$ cat src/rtl/spi_target_regfile.sv
// SPI mode-0 target with a byte-wide register file behind it.
// The SPI pins are oversampled on io_clock. Nothing in this block is clocked by sclk.
// Byte 0 of a transaction is the command: bit7 selects write (1) or read (0),
// and the low address bits give the start address.
// Each following byte is one data byte. The address auto-increments after
// every data byte and wraps around the register file.
module spi_target_regfile #(
  parameter int REG_COUNT  = 16,
  parameter int ADDR_WIDTH = 4
) (
  input  logic                   io_clock,
  input  logic                   io_reset,
  input  logic                   io_spi_sclk,
  input  logic                   io_spi_ss,
  input  logic                   io_spi_mosi,
  output logic                   io_spi_miso,
  output logic                   io_wrValid,
  output logic [ADDR_WIDTH-1:0]  io_wrAddr,
  output logic [7:0]             io_wrData,
  output logic [8*REG_COUNT-1:0] io_regs,
  output logic                   io_busy
);

  typedef enum logic [1:0] {IDLE, CMD, DATA} state_t;

  state_t state, state_next;

  logic [1:0] sclk_sync, ss_sync, mosi_sync;
  logic       sclk_d, ss_d;
  logic       sclk_rise, sclk_fall, ss_rise, ss_fall;

  logic [2:0]            bit_cnt;
  logic [7:0]            shift_in;
  logic [7:0]            shift_out;
  logic [7:0]            full_byte;
  logic                  byte_done;
  logic                  rw_write;
  logic                  load_pending;
  logic [ADDR_WIDTH-1:0] addr;
  logic [7:0]            regs [REG_COUNT];

  // Two-flop synchronisers plus one delay stage for sclk/ss edge detection.
  // NOTE: sequential state uses non-blocking (<=) so every flop samples pre-edge values.
  always_ff @(posedge io_clock or negedge io_reset) begin
    if (!io_reset) begin
      sclk_sync <= 2'b00;
      sclk_d    <= 1'b0;
      ss_sync   <= 2'b11;
      ss_d      <= 1'b1;
      mosi_sync <= 2'b00;
    end else begin
      sclk_sync <= {sclk_sync[0], io_spi_sclk};
      sclk_d    <= sclk_sync[1];
      ss_sync   <= {ss_sync[0], io_spi_ss};
      ss_d      <= ss_sync[1];
      mosi_sync <= {mosi_sync[0], io_spi_mosi};
    end
  end

  assign sclk_rise = sclk_sync[1] & ~sclk_d;
  assign sclk_fall = ~sclk_sync[1] & sclk_d;
  assign ss_rise   = ss_sync[1] & ~ss_d;
  assign ss_fall   = ~ss_sync[1] & ss_d;
  assign full_byte = {shift_in[6:0], mosi_sync[1]};
  assign byte_done = sclk_rise && (bit_cnt == 3'd7);

  // State register.
  always_ff @(posedge io_clock or negedge io_reset) begin
    if (!io_reset) state <= IDLE;
    else           state <= state_next;
  end

  // Next-state logic. A deselect always wins over a same-cycle sclk edge.
  // NOTE: default assignment first so no path through the case infers a latch.
  always_comb begin
    state_next = state;
    if (ss_rise) begin
      state_next = IDLE;
    end else begin
      case (state)
        IDLE:    if (ss_fall)   state_next = CMD;
        CMD:     if (byte_done) state_next = DATA;
        DATA:    state_next = DATA;
        default: state_next = IDLE;
      endcase
    end
  end

  // Outputs decoded from state. miso is driven only in the data phase of a read.
  always_comb begin
    io_busy     = (state != IDLE);
    io_spi_miso = (state == DATA) && !rw_write && shift_out[7];
  end

  // Shift-in, command decode, register writes and the read shift-out path.
  // NOTE: the register file is built from flops and is cleared by reset like any other state.
  always_ff @(posedge io_clock or negedge io_reset) begin
    if (!io_reset) begin
      bit_cnt      <= 3'd0;
      shift_in     <= 8'h00;
      shift_out    <= 8'h00;
      rw_write     <= 1'b0;
      load_pending <= 1'b0;
      addr         <= '0;
      io_wrValid   <= 1'b0;
      io_wrAddr    <= '0;
      io_wrData    <= 8'h00;
      for (int k = 0; k < REG_COUNT; k++) regs[k] <= 8'h00;
    end else begin
      io_wrValid <= 1'b0;
      if (ss_rise) begin
        bit_cnt      <= 3'd0;
        load_pending <= 1'b0;
      end else if (state == IDLE) begin
        if (ss_fall) begin
          bit_cnt      <= 3'd0;
          shift_in     <= 8'h00;
          shift_out    <= 8'h00;
          load_pending <= 1'b0;
        end
      end else if (sclk_rise) begin
        bit_cnt  <= bit_cnt + 3'd1;
        shift_in <= full_byte;
        if (bit_cnt == 3'd7) begin
          if (state == CMD) begin
            addr         <= full_byte[ADDR_WIDTH-1:0];
            rw_write     <= full_byte[7];
            load_pending <= ~full_byte[7];
          end else if (rw_write) begin
            regs[addr] <= full_byte;
            io_wrValid <= 1'b1;
            io_wrAddr  <= addr;
            io_wrData  <= full_byte;
            addr       <= addr + 1'b1;
          end else begin
            // The read byte has been fully clocked out, so move to the next register.
            addr         <= addr + 1'b1;
            load_pending <= 1'b1;
          end
        end
      end else if (sclk_fall && (state == DATA) && !rw_write) begin
        if (load_pending) begin
          shift_out    <= regs[addr];
          load_pending <= 1'b0;
        end else begin
          shift_out <= {shift_out[6:0], 1'b0};
        end
      end
    end
  end

  // Flatten the register file onto io_regs.
  for (genvar k = 0; k < REG_COUNT; k++) begin : g_flat
    assign io_regs[8*k +: 8] = regs[k];
  end

endmodule

$ cat config.mk
export PLATFORM = asap7
export DESIGN_NAME = spi_target_regfile
export DESIGN_NICKNAME = d
export VERILOG_FILES = /design/src/rtl/spi_target_regfile.sv
export SDC_FILE = /design/constraint.sdc
export NUM_CORES = 1
export LEC_CHECK = 0
export BUFFER_PORTS_ARGS = -buffer_cell BUFx2_ASAP7_75t_R
export CAP_MARGIN = 0
export CORE_MARGIN = 1.2
export CORE_UTILIZATION = 59
export CORNER = WC
export DETAILED_ROUTE_END_ITERATION = 8
export HOLD_SLACK_MARGIN = 12.0
export PLACE_DENSITY = 0.79
export SYNTH_ARGS = -nofsm -noshare
export SYNTH_HDL_FRONTEND = slang
export SYNTH_SLANG_ARGS = --single-unit
$ cat constraint.sdc
# times in ps, capacitances in fF
create_clock -name io_clock -period 460 [get_ports io_clock]
set_input_delay 92 -clock io_clock [delete_from_list [all_inputs] [get_ports io_clock]]
set_output_delay 92 -clock io_clock [all_outputs]
set_load 5 [all_outputs]
* Word level (Yosys, flattened, before mapping)
Index checks and enable logic that the tools add are counted.
** Storage, ports and cells
- Register bits after elaboration :: 175
- Latch bits :: 0
- Bits in writable memories :: 0
- ROM bits :: 0
- Bits of input ports :: 5
- Output and inout port bits :: 143
- Memories :: 0
** Operators by class
- Add/subtract/negate cells :: 2
- $mul :: 0
- Divide/modulo/power cells :: 0
- Magnitude comparators :: 2
- Equality and inequality tests :: 9
- Shift-type cells :: 0
- Multiplexer cells :: 36
- Bitwise operators :: 13
- Reduce and logical (&&, ||, !) cells :: 21
** Operators with widths (number)
- 128-bit bitwise mux :: 1
- 8-bit 2-to-1 mux :: 8
- 8-bit binary-select mux with 4-bit select :: 1
- 8-bit demux with 4-bit select :: 1
- 1-bit 2-to-1 mux :: 14
- 7-bit 2-to-1 mux :: 2
- 3-bit 2-to-1 mux :: 4
- 4-bit AND reduction :: 3
- 1-bit inverter :: 8
- 1-bit logical AND :: 6
- 2-bit 2-to-1 mux :: 3
- 3-bit != test (second input constant) :: 2
- 2-bit case mux with 3 select lines :: 1
- 6-bit AND reduction :: 1
- 2-bit nonzero test :: 3
- 5-bit greater-or-equal comparator (second input constant) :: 1
- 5-bit by 1-bit less-than comparator with 1-bit output (second input constant) :: 1
- 5-bit by 3-bit != test with 1-bit output (second input constant) :: 1
- 4-bit inverter with 5-bit output :: 1
- 5-bit AND reduction :: 1
- 4-bit by 1-bit adder with 4-bit output (second input constant) :: 1
- 1-bit AND :: 4
- 4-bit 2-to-1 mux :: 1
- 4-bit by 1-bit != test with 1-bit output (second input constant) :: 1
- 12 further kinds :: 13

* Logic depth before layout (Yosys ltp)
Gate-level depths: netlist of the first run.
- Word-level depth :: 8
- Mapped depth :: 9
- Gate-level depth less buffers :: 6

* Worst setup path before layout of the first run
OpenSTA, ideal clock, no wires.
- Path type :: register to register
- Start :: register ss_d
- End :: register regs, in the netlist io_regs[101]
- Arrival time :: 396.4 ps
- Required time :: 425.3 ps
- Path slack :: 28.9 ps
- Cell stages (with the launch flop) :: 7
- Buffers on the path :: 2
- Cells stage by stage :: DFFASRHQNx1 INVx1 OA211x2 BUFx6f AND5x2 BUFx6f OA21x2
** Between the ends
- Longest elaborated chain between the ends :: 4
** Ends and longest elaborated chain
- start, declared :: RTL line 29 : logic sclk_d, ss_d;
- start signal, assigned :: RTL line 55 : ss_d <= ss_sync[1];
- 1-bit inverter :: RTL line 62 : assign ss_rise = ss_sync[1] & ~ss_d;
- 1-bit AND :: RTL line 62
- 1-bit inverter (no source line)
- 6-bit AND reduction (no source line)
- end signal, assigned by index :: RTL line 130 : regs[addr] <= full_byte;
- end, declared :: RTL line 40 : logic [7:0] regs [REG_COUNT];
Every way passes these cells.
A chain may end at the register's enable or synchronous reset.

* Worst setup path after layout of the first run
- Start :: register sclk_sync[1]
- End :: register regs, in the netlist io_regs[99]
** Between the ends
- Longest elaborated chain between the ends :: 2
** Ends and longest elaborated chain
- start, declared :: RTL line 28 : logic [1:0] sclk_sync, ss_sync, mosi_sync;
- start signal, assigned :: RTL line 52 : sclk_sync <= {sclk_sync[0], io_spi_sclk};
- 1-bit AND :: RTL line 60 : assign sclk_rise = sclk_sync[1] & ~sclk_d;
- 6-bit AND reduction (no source line)
Every way passes these cells.

==> summary.txt, run 1 <==
Cells and area
  – Finished Core Util: about 70%
  – Area of the multi-input gates: between 60 and 70 sq um
  – Nets: around 1400
  – Fillers: 1310
  – Most frequent cells in the layout: 194 x BUFx2, 175 x DFFASRHQNx1, 175 x TIEHIx1
  – Commonest non-fill, non-tap cell in the layout: BUFx2
  – Final std cells w/o fill: roughly 1500
  – # diodes: 0
  – Final instance area: 172 sq um
  – Layout cell share with drive strength beyond 1: between 30% and 40%
  – Register Area: between 60 and 70 sq um
  – Area Overhead vs Synth: 18.7%

Place
  – Post-DP HPWL: 2.55 mm
  – Placed Area: approximately 160 sq um
  – Port Buffers: roughly 150
  – Placer Congestion: around 0.6
  – Pre-CTS setup slack: ~15 ps
  – Post-Place Cells: around 1400

Route
  – DRT antenna net count: 0
  – DR pass1 iterations: 4
  – Via count: around 11000
  – 1st-iter DRT viols: 294
  – Routed wire length: ~3.5 mm
  – Wire per inst: approximately 2.4 um
  – Vias per Instance: 7.38
  – DRC: 0

Floorplanning
  – I/O pin cnt: between 100 and 150
  – Row cnt: 57
  – Die Footprint: between 300 and 400 sq um
  – Placeable Area: approximately 240 sq um
  – Die Span Y: around 18 um
  – Starting Density: approximately 60%
  – Die span in x: around 18 um

Timing
  – Slew Limit Headroom: between 30% and 40%
  – Count of final hold-check violations: 0
  – RSZ-0062 raised after global routing: true
  – Achievable Freq: 2.20 GHz
  – Clock Skew: approximately 11 ps
  – Slew Viols, Final: 0
  – Min Clock Period, post-route: ~460 ps
  – Final setup fails: 0
  – Final WS setup: approximately 4.5 ps
  – Period utilisation layout: just under 100%
  – Worst slew pin tran: 222 ps

Clock network
  – Reg clk slew, reported paths: between 20 and 30 ps
  – CTS tree: built
  – Root buffer cell: BUFx4
  – Cts bufs inserted: 17
  – H-tree levels: 4
  – CTS sink count: ~180
  – Clk Latency, worst-skew pair: 130 ps
  – CTS max path bufs: 2

Worst setup path
  – Crit path kind: register to register
  – Setup slack, reg-to-reg: around 4.5 ps
  – Reg2reg end: io_regs[99]
  – Kind of end point of the critical path: register
  – Max Fanout on Critical Path: 16
  – Data arrival time of the critical path: roughly 550 ps
  – Worst r2r src: sclk_sync[1]
  – Worst R2R Path Depth: 5
  – WP data required: 557 ps
  – Crit start category: register

GRT
  – Vias in the first global route: 9501
  – Gr usage total: between 10% and 20%
  – Largest net degree at the start of global routing: 53
  – Overflow after GRT: 0
  – First-pass GRT wire length: ~5.3 mm

Job
  – MaxCap Viol Count: 0

Power and ir drop
  – Leak: 2.16 uW
  – Total power: just under 600 uW
  – VDD IR max: about 3600 uV
  – PwrDens: 3380 mW/mm^2

Logic synthesis
  – Sequential area share after synthesis: 45.8%
  – Synth unique cells: 38
  – Ys flop type: DFFASRHQNx1
  – Area of the mapped netlist: approximately 140 sq um
  – Post-Syn Area per Cell: 0.141 sq um
  – Synth Instances: 1025
  – Ys async rst share: between 90% and 100%
  – Synth Register Bits: around 180
  – YS warnings: 1

Hold path
  – Hold WC Path Type: input port to async pin

Run status
  – Status: finished, final reports clean
[Yosys cell counts, types with 17 or more instances]
cell type	n	area share [%]
AND2x2	86	5.2
AOI21x1	68	5.5
NAND2x1	135	8.1
OA21x2	93	6.5
AO21x1	17	1.0
OAI21x1	25	2.0
OA211x2	48	3.9
BUFx2	54	2.7
AND3x1	22	1.3
DFFASRHQNx1	175	46
OR3x1	22	1.3
BUFx3	17	1.0
INVx1	161	4.9
[worst max-delay path: stages (launching register included)]
cell and delay, ps:
DFFASRHQNx1 121, INVx2 27, OA211x2 63, BUFx6f 43, AND5x2 105, OA21x2 56
[report_power, final]
| part | switching [uW] | internal [uW] |
|---|---|---|
| clock | 156 | 139 |
| sequential | 4.50 | 204 |
| combinational | 54.9 | 21.1 |
[cell type report]
class,instances,area share (%)
flip-flops and latches,175,38.5
inverters,164,4.24
multi-input cells,601,37.2
repair buffers,217,9.86
well taps,114,1.93
tie cells,175,4.45
clock buffers,17,1.96
clock inverters,15,1.82
[per-stage QoR]
stage / setup TNS, ps / hold slack (ps)
floorplan: 0 / 49.2
global placement: 0 / 67.9
detailed placement: 0 / 68.3
CTS: 0 / 13.5
global route: -1.39 / 25.6
finish: 0 / 27.3
[flip-flops by register name (all words and copies together), names as in the netlist, 2 cells and up]
register / cells
io_wrAddr: 4
io_wrData: 8
mosi_sync: 2
shift_out: 8
addr: 4
shift_in: 7
ss_sync: 2
bit_cnt: 3
sclk_sync: 2
io_regs: 128
state: 2
[repair_timing]
action / in CTS / in global routing
setup buffers: 4 / 0
hold buffers: 11 / 2
pin swaps: 0 / 3
hold endpoints to repair: 61 / 2
setup endpoints to repair: 2 / 20
[routing by layer]
metal | track usage [%] | wire length, um | up-vias
M3 | 25.9 | 1700 | 1023
M1 | - | - | 3821
M2 | 32.1 | 1130 | 5950
M7 | 0 | 0 | -
M4 | 3.70 | 567 | 118
M6 | 0 | 0 | 0
M5 | 2.18 | 75 | 2
[worst max-delay path by stage]
stage,cells past startpoint,startpoint,end
after floorplan,6,ss_d,io_regs[101]
after global placement,4,addr[1],io_regs[27]
after detailed placement,4,addr[1],io_regs[29]
after CTS,3,state[0],io_spi_miso
after global routing,3,state[0],io_spi_miso
final,5,sclk_sync[1],io_regs[99]
[cell families after synthesis]
logic type / share of synthesized area (%)
AOI/OAI and AO/OA: 23.6
xor gates and xnor gates: 0.221
buffers and inverters: 10.0
DFF: 45.8
other: 0.0302
and+or+nand+nor: 20.4
No activity file was read; power rests on OpenSTA's default activity.
==> run 2, diff against run 1 <==
--- a/config.mk
+++ b/config.mk
@@ -5,6 +5,7 @@
 export SDC_FILE = /design/constraint.sdc
 export NUM_CORES = 1
 export LEC_CHECK = 0
+export ABC_AREA = 1
 export BUFFER_PORTS_ARGS = -buffer_cell BUFx2_ASAP7_75t_R
 export CAP_MARGIN = 0
 export CORE_MARGIN = 1.2
@@ -12,7 +13,7 @@
 export CORNER = WC
 export DETAILED_ROUTE_END_ITERATION = 8
 export HOLD_SLACK_MARGIN = 12.0
-export PLACE_DENSITY = 0.79
+export PLACE_DENSITY = 0.81
 export SYNTH_ARGS = -nofsm -noshare
 export SYNTH_HDL_FRONTEND = slang
 export SYNTH_SLANG_ARGS = --single-unit
==> summary.txt, run 2 <==
GRT
  – Gr usage total: roughly an eighth
  – Vias in the first global route: about 9400
  – First-pass GRT wire length: a little under 5 mm
  – Overflow after GRT: 0
  – Largest net degree at the start of global routing: 69

Logic synthesis
  – YS warnings: 1
  – Top post-synthesis cells by area: DFFASRHQNx1 45%, NAND2x1 14%, OAI21x1 14%, INVx1 5.1%, AOI21x1 4.1%
  – Ys flop type: DFFASRHQNx1
  – Synth top cells by count: 232 x NAND2x1, 175 x DFFASRHQNx1, 173 x INVx1, 173 x OAI21x1, 60 x NOR2x1
  – Post-Syn Area per Cell: 0.139 sq um
  – Synth unique cells: 31
  – Sequential area share after synthesis: roughly 45%
  – Synth Register Bits: 175
  – Area of the mapped netlist: 148 sq um
  – Count leader, synth: NAND2x1
  – Synth Instances: around 1100
  – Area leader, netlist: DFFASRHQNx1
  – Synth top area share: 44.9%
  – Ys async rst share: 100%

Cells and area
  – Commonest non-fill, non-tap cell in the layout: NAND2x1
  – Nets: roughly 1400
  – Area Overhead vs Synth: 19.6%
  – Fillers: roughly 1300
  – Most frequent cells in the layout: 232 x NAND2x1, 213 x BUFx2, 175 x DFFASRHQNx1, 175 x TIEHIx1, 173 x OAI21x1
  – Max reg flops: around 130
  – # diodes: 0
  – Layout cell share with drive strength beyond 1: roughly a quarter

Floorplanning
  – Die Footprint: between 300 and 400 sq um
  – Placeable Area: ~250 sq um
  – I/O pin cnt: about 150
  – Starting Density: between 50 and 60%
  – Die span in x: between 15 and 20 um
  – Row cnt: between 50 and 60
  – Die Span Y: 18.2 um

Worst setup path
  – Family with the most delay on the worst path: flip-flops
  – Reg2reg end: shift_in[0]
  – WP data required: 368 ps
  – Setup slack, reg-to-reg: 8 ps
  – Critical Path Stages: 5
  – Cell with the largest stage delay on the worst path: DFFASRHQNx1
  – Worst r2r src: state[1]
  – Data arrival time of the critical path: ~370 ps
  – Worst-path cell chain: INVx2 -> NOR2x1 -> NAND2x1 -> NOR2x1 -> BUFx3
  – Worst R2R Path Depth: 9
  – Kind of end point of the critical path: output pin
  – Crit start category: register
  – Max incr delay on CP: around 110 ps
  – Max Fanout on Critical Path: 2
  – Cell repeated most along the worst path: NOR2x1
  – Worst Path Buf+Inv: 2
  – Crit path kind: register to output pin

Timing
  – Final setup fails: 2
  – Worst slew pin tran: 183 ps
  – Slew Viols, Final: 0
  – Period utilisation layout: 101%
  – Min Clock Period, post-route: 466 ps
  – Setup TNS: -6.46 ps
  – RSZ-0062 raised after global routing: true
  – Clock Skew: between 8 and 9 ps
  – Final WS setup: -6.10 ps
  – Count of final hold-check violations: 0
  – Achievable Freq: about 2.1 GHz
  – Slew Limit Headroom: between 40% and 50%

Power and ir drop
  – Leak: between 2 and 2.5 uW
  – Total power: between 600 and 700 uW
  – VDD IR max: around 2300 uV
  – PwrDens: approximately 3900 mW/mm^2

Clock network
  – Reg clk slew, reported paths: 26 ps
  – Clk Latency, worst-skew pair: 127 ps
  – H-tree levels: 4
  – Cts bufs inserted: 17
  – CTS max path bufs: 2
  – Root buffer cell: BUFx4
  – CTS tree: built
  – CTS sink count: 175

Hold path
  – Hold Crit Endpoint: ss_sync[0]
  – Depth of the worst hold-timing path: 3
  – Hold WC Path Type: input port to register
  – Worst hold start: io_spi_ss

Route
  – DR pass1 iterations: 4
  – 1st-iter DRT viols: ~200
  – DRC: 0
  – DRT antenna net count: 0
  – Via count: 10400
  – Vias per Instance: around 6.7
  – Routed wire length: between 3 and 4 mm
  – Wire per inst: between 2 and 2.5 um

Job
  – MaxCap Viol Count: 0

Place
  – Post-DP HPWL: around 2.4 mm
  – Port Buffers: ~150
  – Placer Congestion: ~0.57
  – Pre-CTS setup slack: 10.5 ps

Run status
  – Failing checks: setup timing
  – Status: finished with violations
run 2: changes by cell type in the layout (fill, tap and decap cells not counted), moves of 20 or more:
cell and delta:
AND2x2 -75, AND3x1 -21, NAND2x1 +97, NAND2x2 +28
NOR2x1 +54, OA211x2 -47, OA21x2 -80, OAI21x1 +148
OAI22x1 +20, OR3x1 -20
run 2: logic make-up after synthesis:
group                  share of synthesized area, %
DFF                                            44.9
and+or+nand+nor                                22.1
other                                        0.0296
buffers and inverters                          9.84
AOI/OAI and AO/OA                              23.1
run 2: what timing repair did:
| action | in CTS | in global routing |
|---|---|---|
| endpoints found under the setup margin | 2 | 55 |
| gates cloned | 0 | 1 |
| hold buffers | 9 | 2 |
| pin swaps | 0 | 6 |
| hold endpoints to repair | 68 | 2 |
| resized for setup | 3 | 2 |
| setup buffers | 4 | 31 |
run 2: per-layer routing:
| metal | wire length [um] | global-route usage, % | part of all wire (%) |
|---|---|---|---|
| M7 | 0 | 0 | 0 |
| M6 | 0 | 0 | 0 |
| M5 | 70 | 2.14 | 2.2 |
| M4 | 432 | 3.14 | 13 |
| M3 | 1660 | 24.8 | 52 |
| M2 | 1050 | 27.7 | 33 |
run 2: how the worst max path moves through the flow:
stage                   to     start  slack, ps
5_1_grt        io_spi_miso  state[0]        -18
3_3_place_gp   io_regs[80]   addr[0]         12
2_1_floorplan  io_regs[69]      ss_d         12
6_report       io_spi_miso  state[0]         -6
3_5_place_dp   io_regs[80]   addr[0]         11
4_1_cts        io_spi_miso  state[0]          3
run 2: area by class of cell:
type	instances	area, sq um	area share (%)
Clock buffer	22	4.23	2.39
Clock inverter	9	1.28	0.727
Inverter	185	8.33	4.71
Multi-Input combinational cell	639	66.9	37.9
Sequential cell	175	66.3	37.6
Tap cell	116	3.38	1.92
Tie cell	175	7.65	4.33
Timing Repair Buffer	235	18.5	10.5
run 2: worst min-delay path, stage by stage:
cell   delay (ps)
BUFx2          23
BUFx2          26
BUFx2          26
run 2: stage by stage:
stage / utilization, % / std cells / hold WS [ps] / cell area (sq um)
2_1_floorplan: - / 1235 / 49.2 / 155
3_3_place_gp: 67.7 / 1478 / 69.1 / 167
3_5_place_dp: 67.7 / 1478 / 68.2 / 167
4_1_cts: 70.3 / 1522 / 13.8 / 174
5_1_grt: 71.5 / 1556 / 12.1 / 177
6_report: 71.5 / 1556 / 16.7 / 177
run 2: where the power goes:
part | internal [uW] | total (uW) | switching, uW
sequential | 212 | 227 | 14.9
clock | 157 | 295 | 138
combinational | 49.1 | 166 | 115
==> run 3, diff against run 2 <==
--- a/config.mk
+++ b/config.mk
@@ -9,11 +9,11 @@
 export BUFFER_PORTS_ARGS = -buffer_cell BUFx2_ASAP7_75t_R
 export CAP_MARGIN = 0
 export CORE_MARGIN = 1.2
-export CORE_UTILIZATION = 59
+export CORE_UTILIZATION = 60
 export CORNER = WC
 export DETAILED_ROUTE_END_ITERATION = 8
 export HOLD_SLACK_MARGIN = 12.0
-export PLACE_DENSITY = 0.81
+export PLACE_DENSITY = 0.82
 export SYNTH_ARGS = -nofsm -noshare
 export SYNTH_HDL_FRONTEND = slang
 export SYNTH_SLANG_ARGS = --single-unit
==> constraint.sdc (replaced) <==
# times in ps, capacitances in fF
create_clock -name io_clock -period 580 [get_ports io_clock]
set_input_delay 116 -clock io_clock [delete_from_list [all_inputs] [get_ports io_clock]]
set_output_delay 116 -clock io_clock [all_outputs]
set_load 5 [all_outputs]
==> summary.txt, run 3 (synthesis results as in run 2) <==
Run status
  – Status: finished, final reports clean

Worst setup path
  – Crit path kind: register to output pin
  – Max Fanout on Critical Path: 12
  – Reg2reg end: io_regs[83]
  – Worst-path cell chain: NAND2x1 -> BUFx2
  – Family with the most delay on the worst path: flip-flops
  – Kind of end point of the critical path: output pin
  – Crit start category: register
  – Setup slack, reg-to-reg: 52 ps
  – WP data required: roughly 460 ps
  – Worst Path Buf+Inv: 1
  – Data arrival time of the critical path: ~430 ps
  – Cell with the largest stage delay on the worst path: DFFASRHQNx1
  – Worst r2r src: addr[1]
  – Worst R2R Path Depth: 6
  – Max incr delay on CP: roughly 130 ps

Cells and area
  – # diodes: 0
  – Fillers: 1269
  – Most frequent cells in the layout: 232 x NAND2x1, 175 x DFFASRHQNx1, 175 x TIEHIx1
  – Commonest non-fill, non-tap cell in the layout: NAND2x1
  – Area Overhead vs Synth: 16.1%
  – Final instance area: roughly 170 sq um
  – Nets: approximately 1400
  – Max reg flops: approximately 130
  – Layout cell share with drive strength beyond 1: about 21%

Timing
  – Period utilisation layout: ~95%
  – Final WS setup: around 30 ps
  – RSZ-0062 raised after global routing: false
  – Clock Skew: about 9.6 ps
  – Min Clock Period, post-route: between 500 and 600 ps
  – Slew Viols, Final: 0
  – Setup TNS: 0 ps
  – Count of final hold-check violations: 0
  – Achievable Freq: ~1.8 GHz
  – Worst slew pin tran: 254 ps
  – Slew Limit Headroom: between 20% and 30%
  – Final setup fails: 0

Clock network
  – H-tree levels: 4
  – Reg clk slew, reported paths: around 27 ps
  – Post-CTS Hold Fix Bufs: 5
  – CTS sink count: approximately 180
  – Setup Buffers After CTS: 0
  – PostCTS Resize Cnt: 0
  – Clk Latency, worst-skew pair: ~130 ps
  – Root buffer cell: BUFx4
  – CTS tree: built
  – Cts bufs inserted: 17
  – CTS max path bufs: 2

Floorplanning
  – Die span in x: around 18 um
  – Starting Density: approximately three fifths
  – Row cnt: 57
  – Placeable Area: 240 sq um
  – Die Footprint: 327 sq um
  – I/O pin cnt: 148
  – Die Span Y: 18.1 um

Route
  – Wire per inst: roughly 2.2 um
  – 1st-iter DRT viols: between 200 and 250
  – WL M3: approximately 1.7 mm
  – Vias per Instance: between 6 and 7
  – DRT antenna net count: 0
  – Via count: between 10000 and 15000
  – DR WL M4: roughly 420 um
  – DR pass1 iterations: 3
  – DRC: 0
  – Routed M2 length: 1.07 mm
  – Routed wire length: about 3.2 mm

Place
  – Port Buffers: around 150
  – Placed Area: 165 sq um
  – Post-DP HPWL: ~2.4 mm
  – Placer Congestion: ~0.60
  – Pre-CTS setup slack: around 60 ps

Power and ir drop
  – Leak: approximately 2 uW
  – Gate power share: between 20% and 30%
  – Pint: about 320 uW
  – Register share of total power: 34.7%
  – PwrDens: roughly 3100 mW/mm^2
  – Total power: 532 uW
  – VDD IR max: roughly 2800 uV
  – Clock power frac: 43.7%
  – Sw power: 214 uW
  – Net Sw Frac: between 40% and 50%

GRT
  – Vias in the first global route: 9225
  – Overflow after GRT: 0
  – First-pass GRT wire length: between 5 and 6 mm
  – Largest net degree at the start of global routing: 90
  – Gr usage total: roughly 12%

Hold path
  – Hold WC Path Type: input port to async pin

Job
  – MaxCap Viol Count: 0
## run 3: cell count changes in the layout (fill, tap and decap cells not counted), sizes merged
cell | before | now
CKINVDC | 2 | 3
NAND2 | 260 | 259
INV | 192 | 194
BUF | 257 | 198
## run 3: power by group through the flow
| stage | Clock, uW | Combinational [uW] | Sequential (uW) |
|---|---|---|---|
| global route | 242 | 121 | 185 |
| finish | 232 | 115 | 184 |
| detailed placement | 0 | 114 | 189 |
| CTS | 232 | 114 | 185 |
| floorplan | 0 | 104 | 177 |
| global placement | 0 | 113 | 188 |
## run 3: layout make-up
cell class,count,area [sq um],area share [%]
Clock buffer,20,3.85,2.25
Tap cell,114,3.32,1.94
Sequential cell,175,66.3,38.7
Tie cell,175,7.65,4.47
Inverter,185,8.30,4.84
Clock inverter,12,1.84,1.07
Multi-Input combinational cell,638,66.7,38.9
Timing Repair Buffer,178,13.3,7.77
## run 3: worst reg2reg max path: cells and delay by family (launching register included)
kind,cells,stage delay (ps)
buf+inv,2,125
compound gates,1,18
simple gates,3,207
flops,1,138
## run 3: how the worst max path moves through the flow
stage                  start          end  slack, ps  cells past startpoint
finish              state[1]      io_busy         30                      2
global route        state[1]      io_busy         11                      2
CTS                 state[1]      io_busy         30                      2
detailed placement   addr[1]  io_regs[83]         60                      6
global placement     addr[1]  io_regs[83]         68                      6
floorplan               ss_d  io_regs[69]        132                      9
## run 3: routing by layer
layer	share of wire, %	track usage [%]	vias to the layer above
M1	-	-	3721
M2	33	28.5	5784
M3	51	25.1	784
M4	13	3.27	92
M5	2.3	2.45	0
M6	0	0	0
M7	0	0	-
## run 3: through the flow
step | util (%) | hold slack (ps) | instances
after floorplan | - | 67.2 | 1235
after global placement | 68.8 | 67.6 | 1459
after detailed placement | 68.8 | 68.5 | 1459
after CTS | 71.3 | 13.5 | 1496
after global routing | 71.3 | 13.7 | 1497
final | 71.3 | 9.20 | 1497
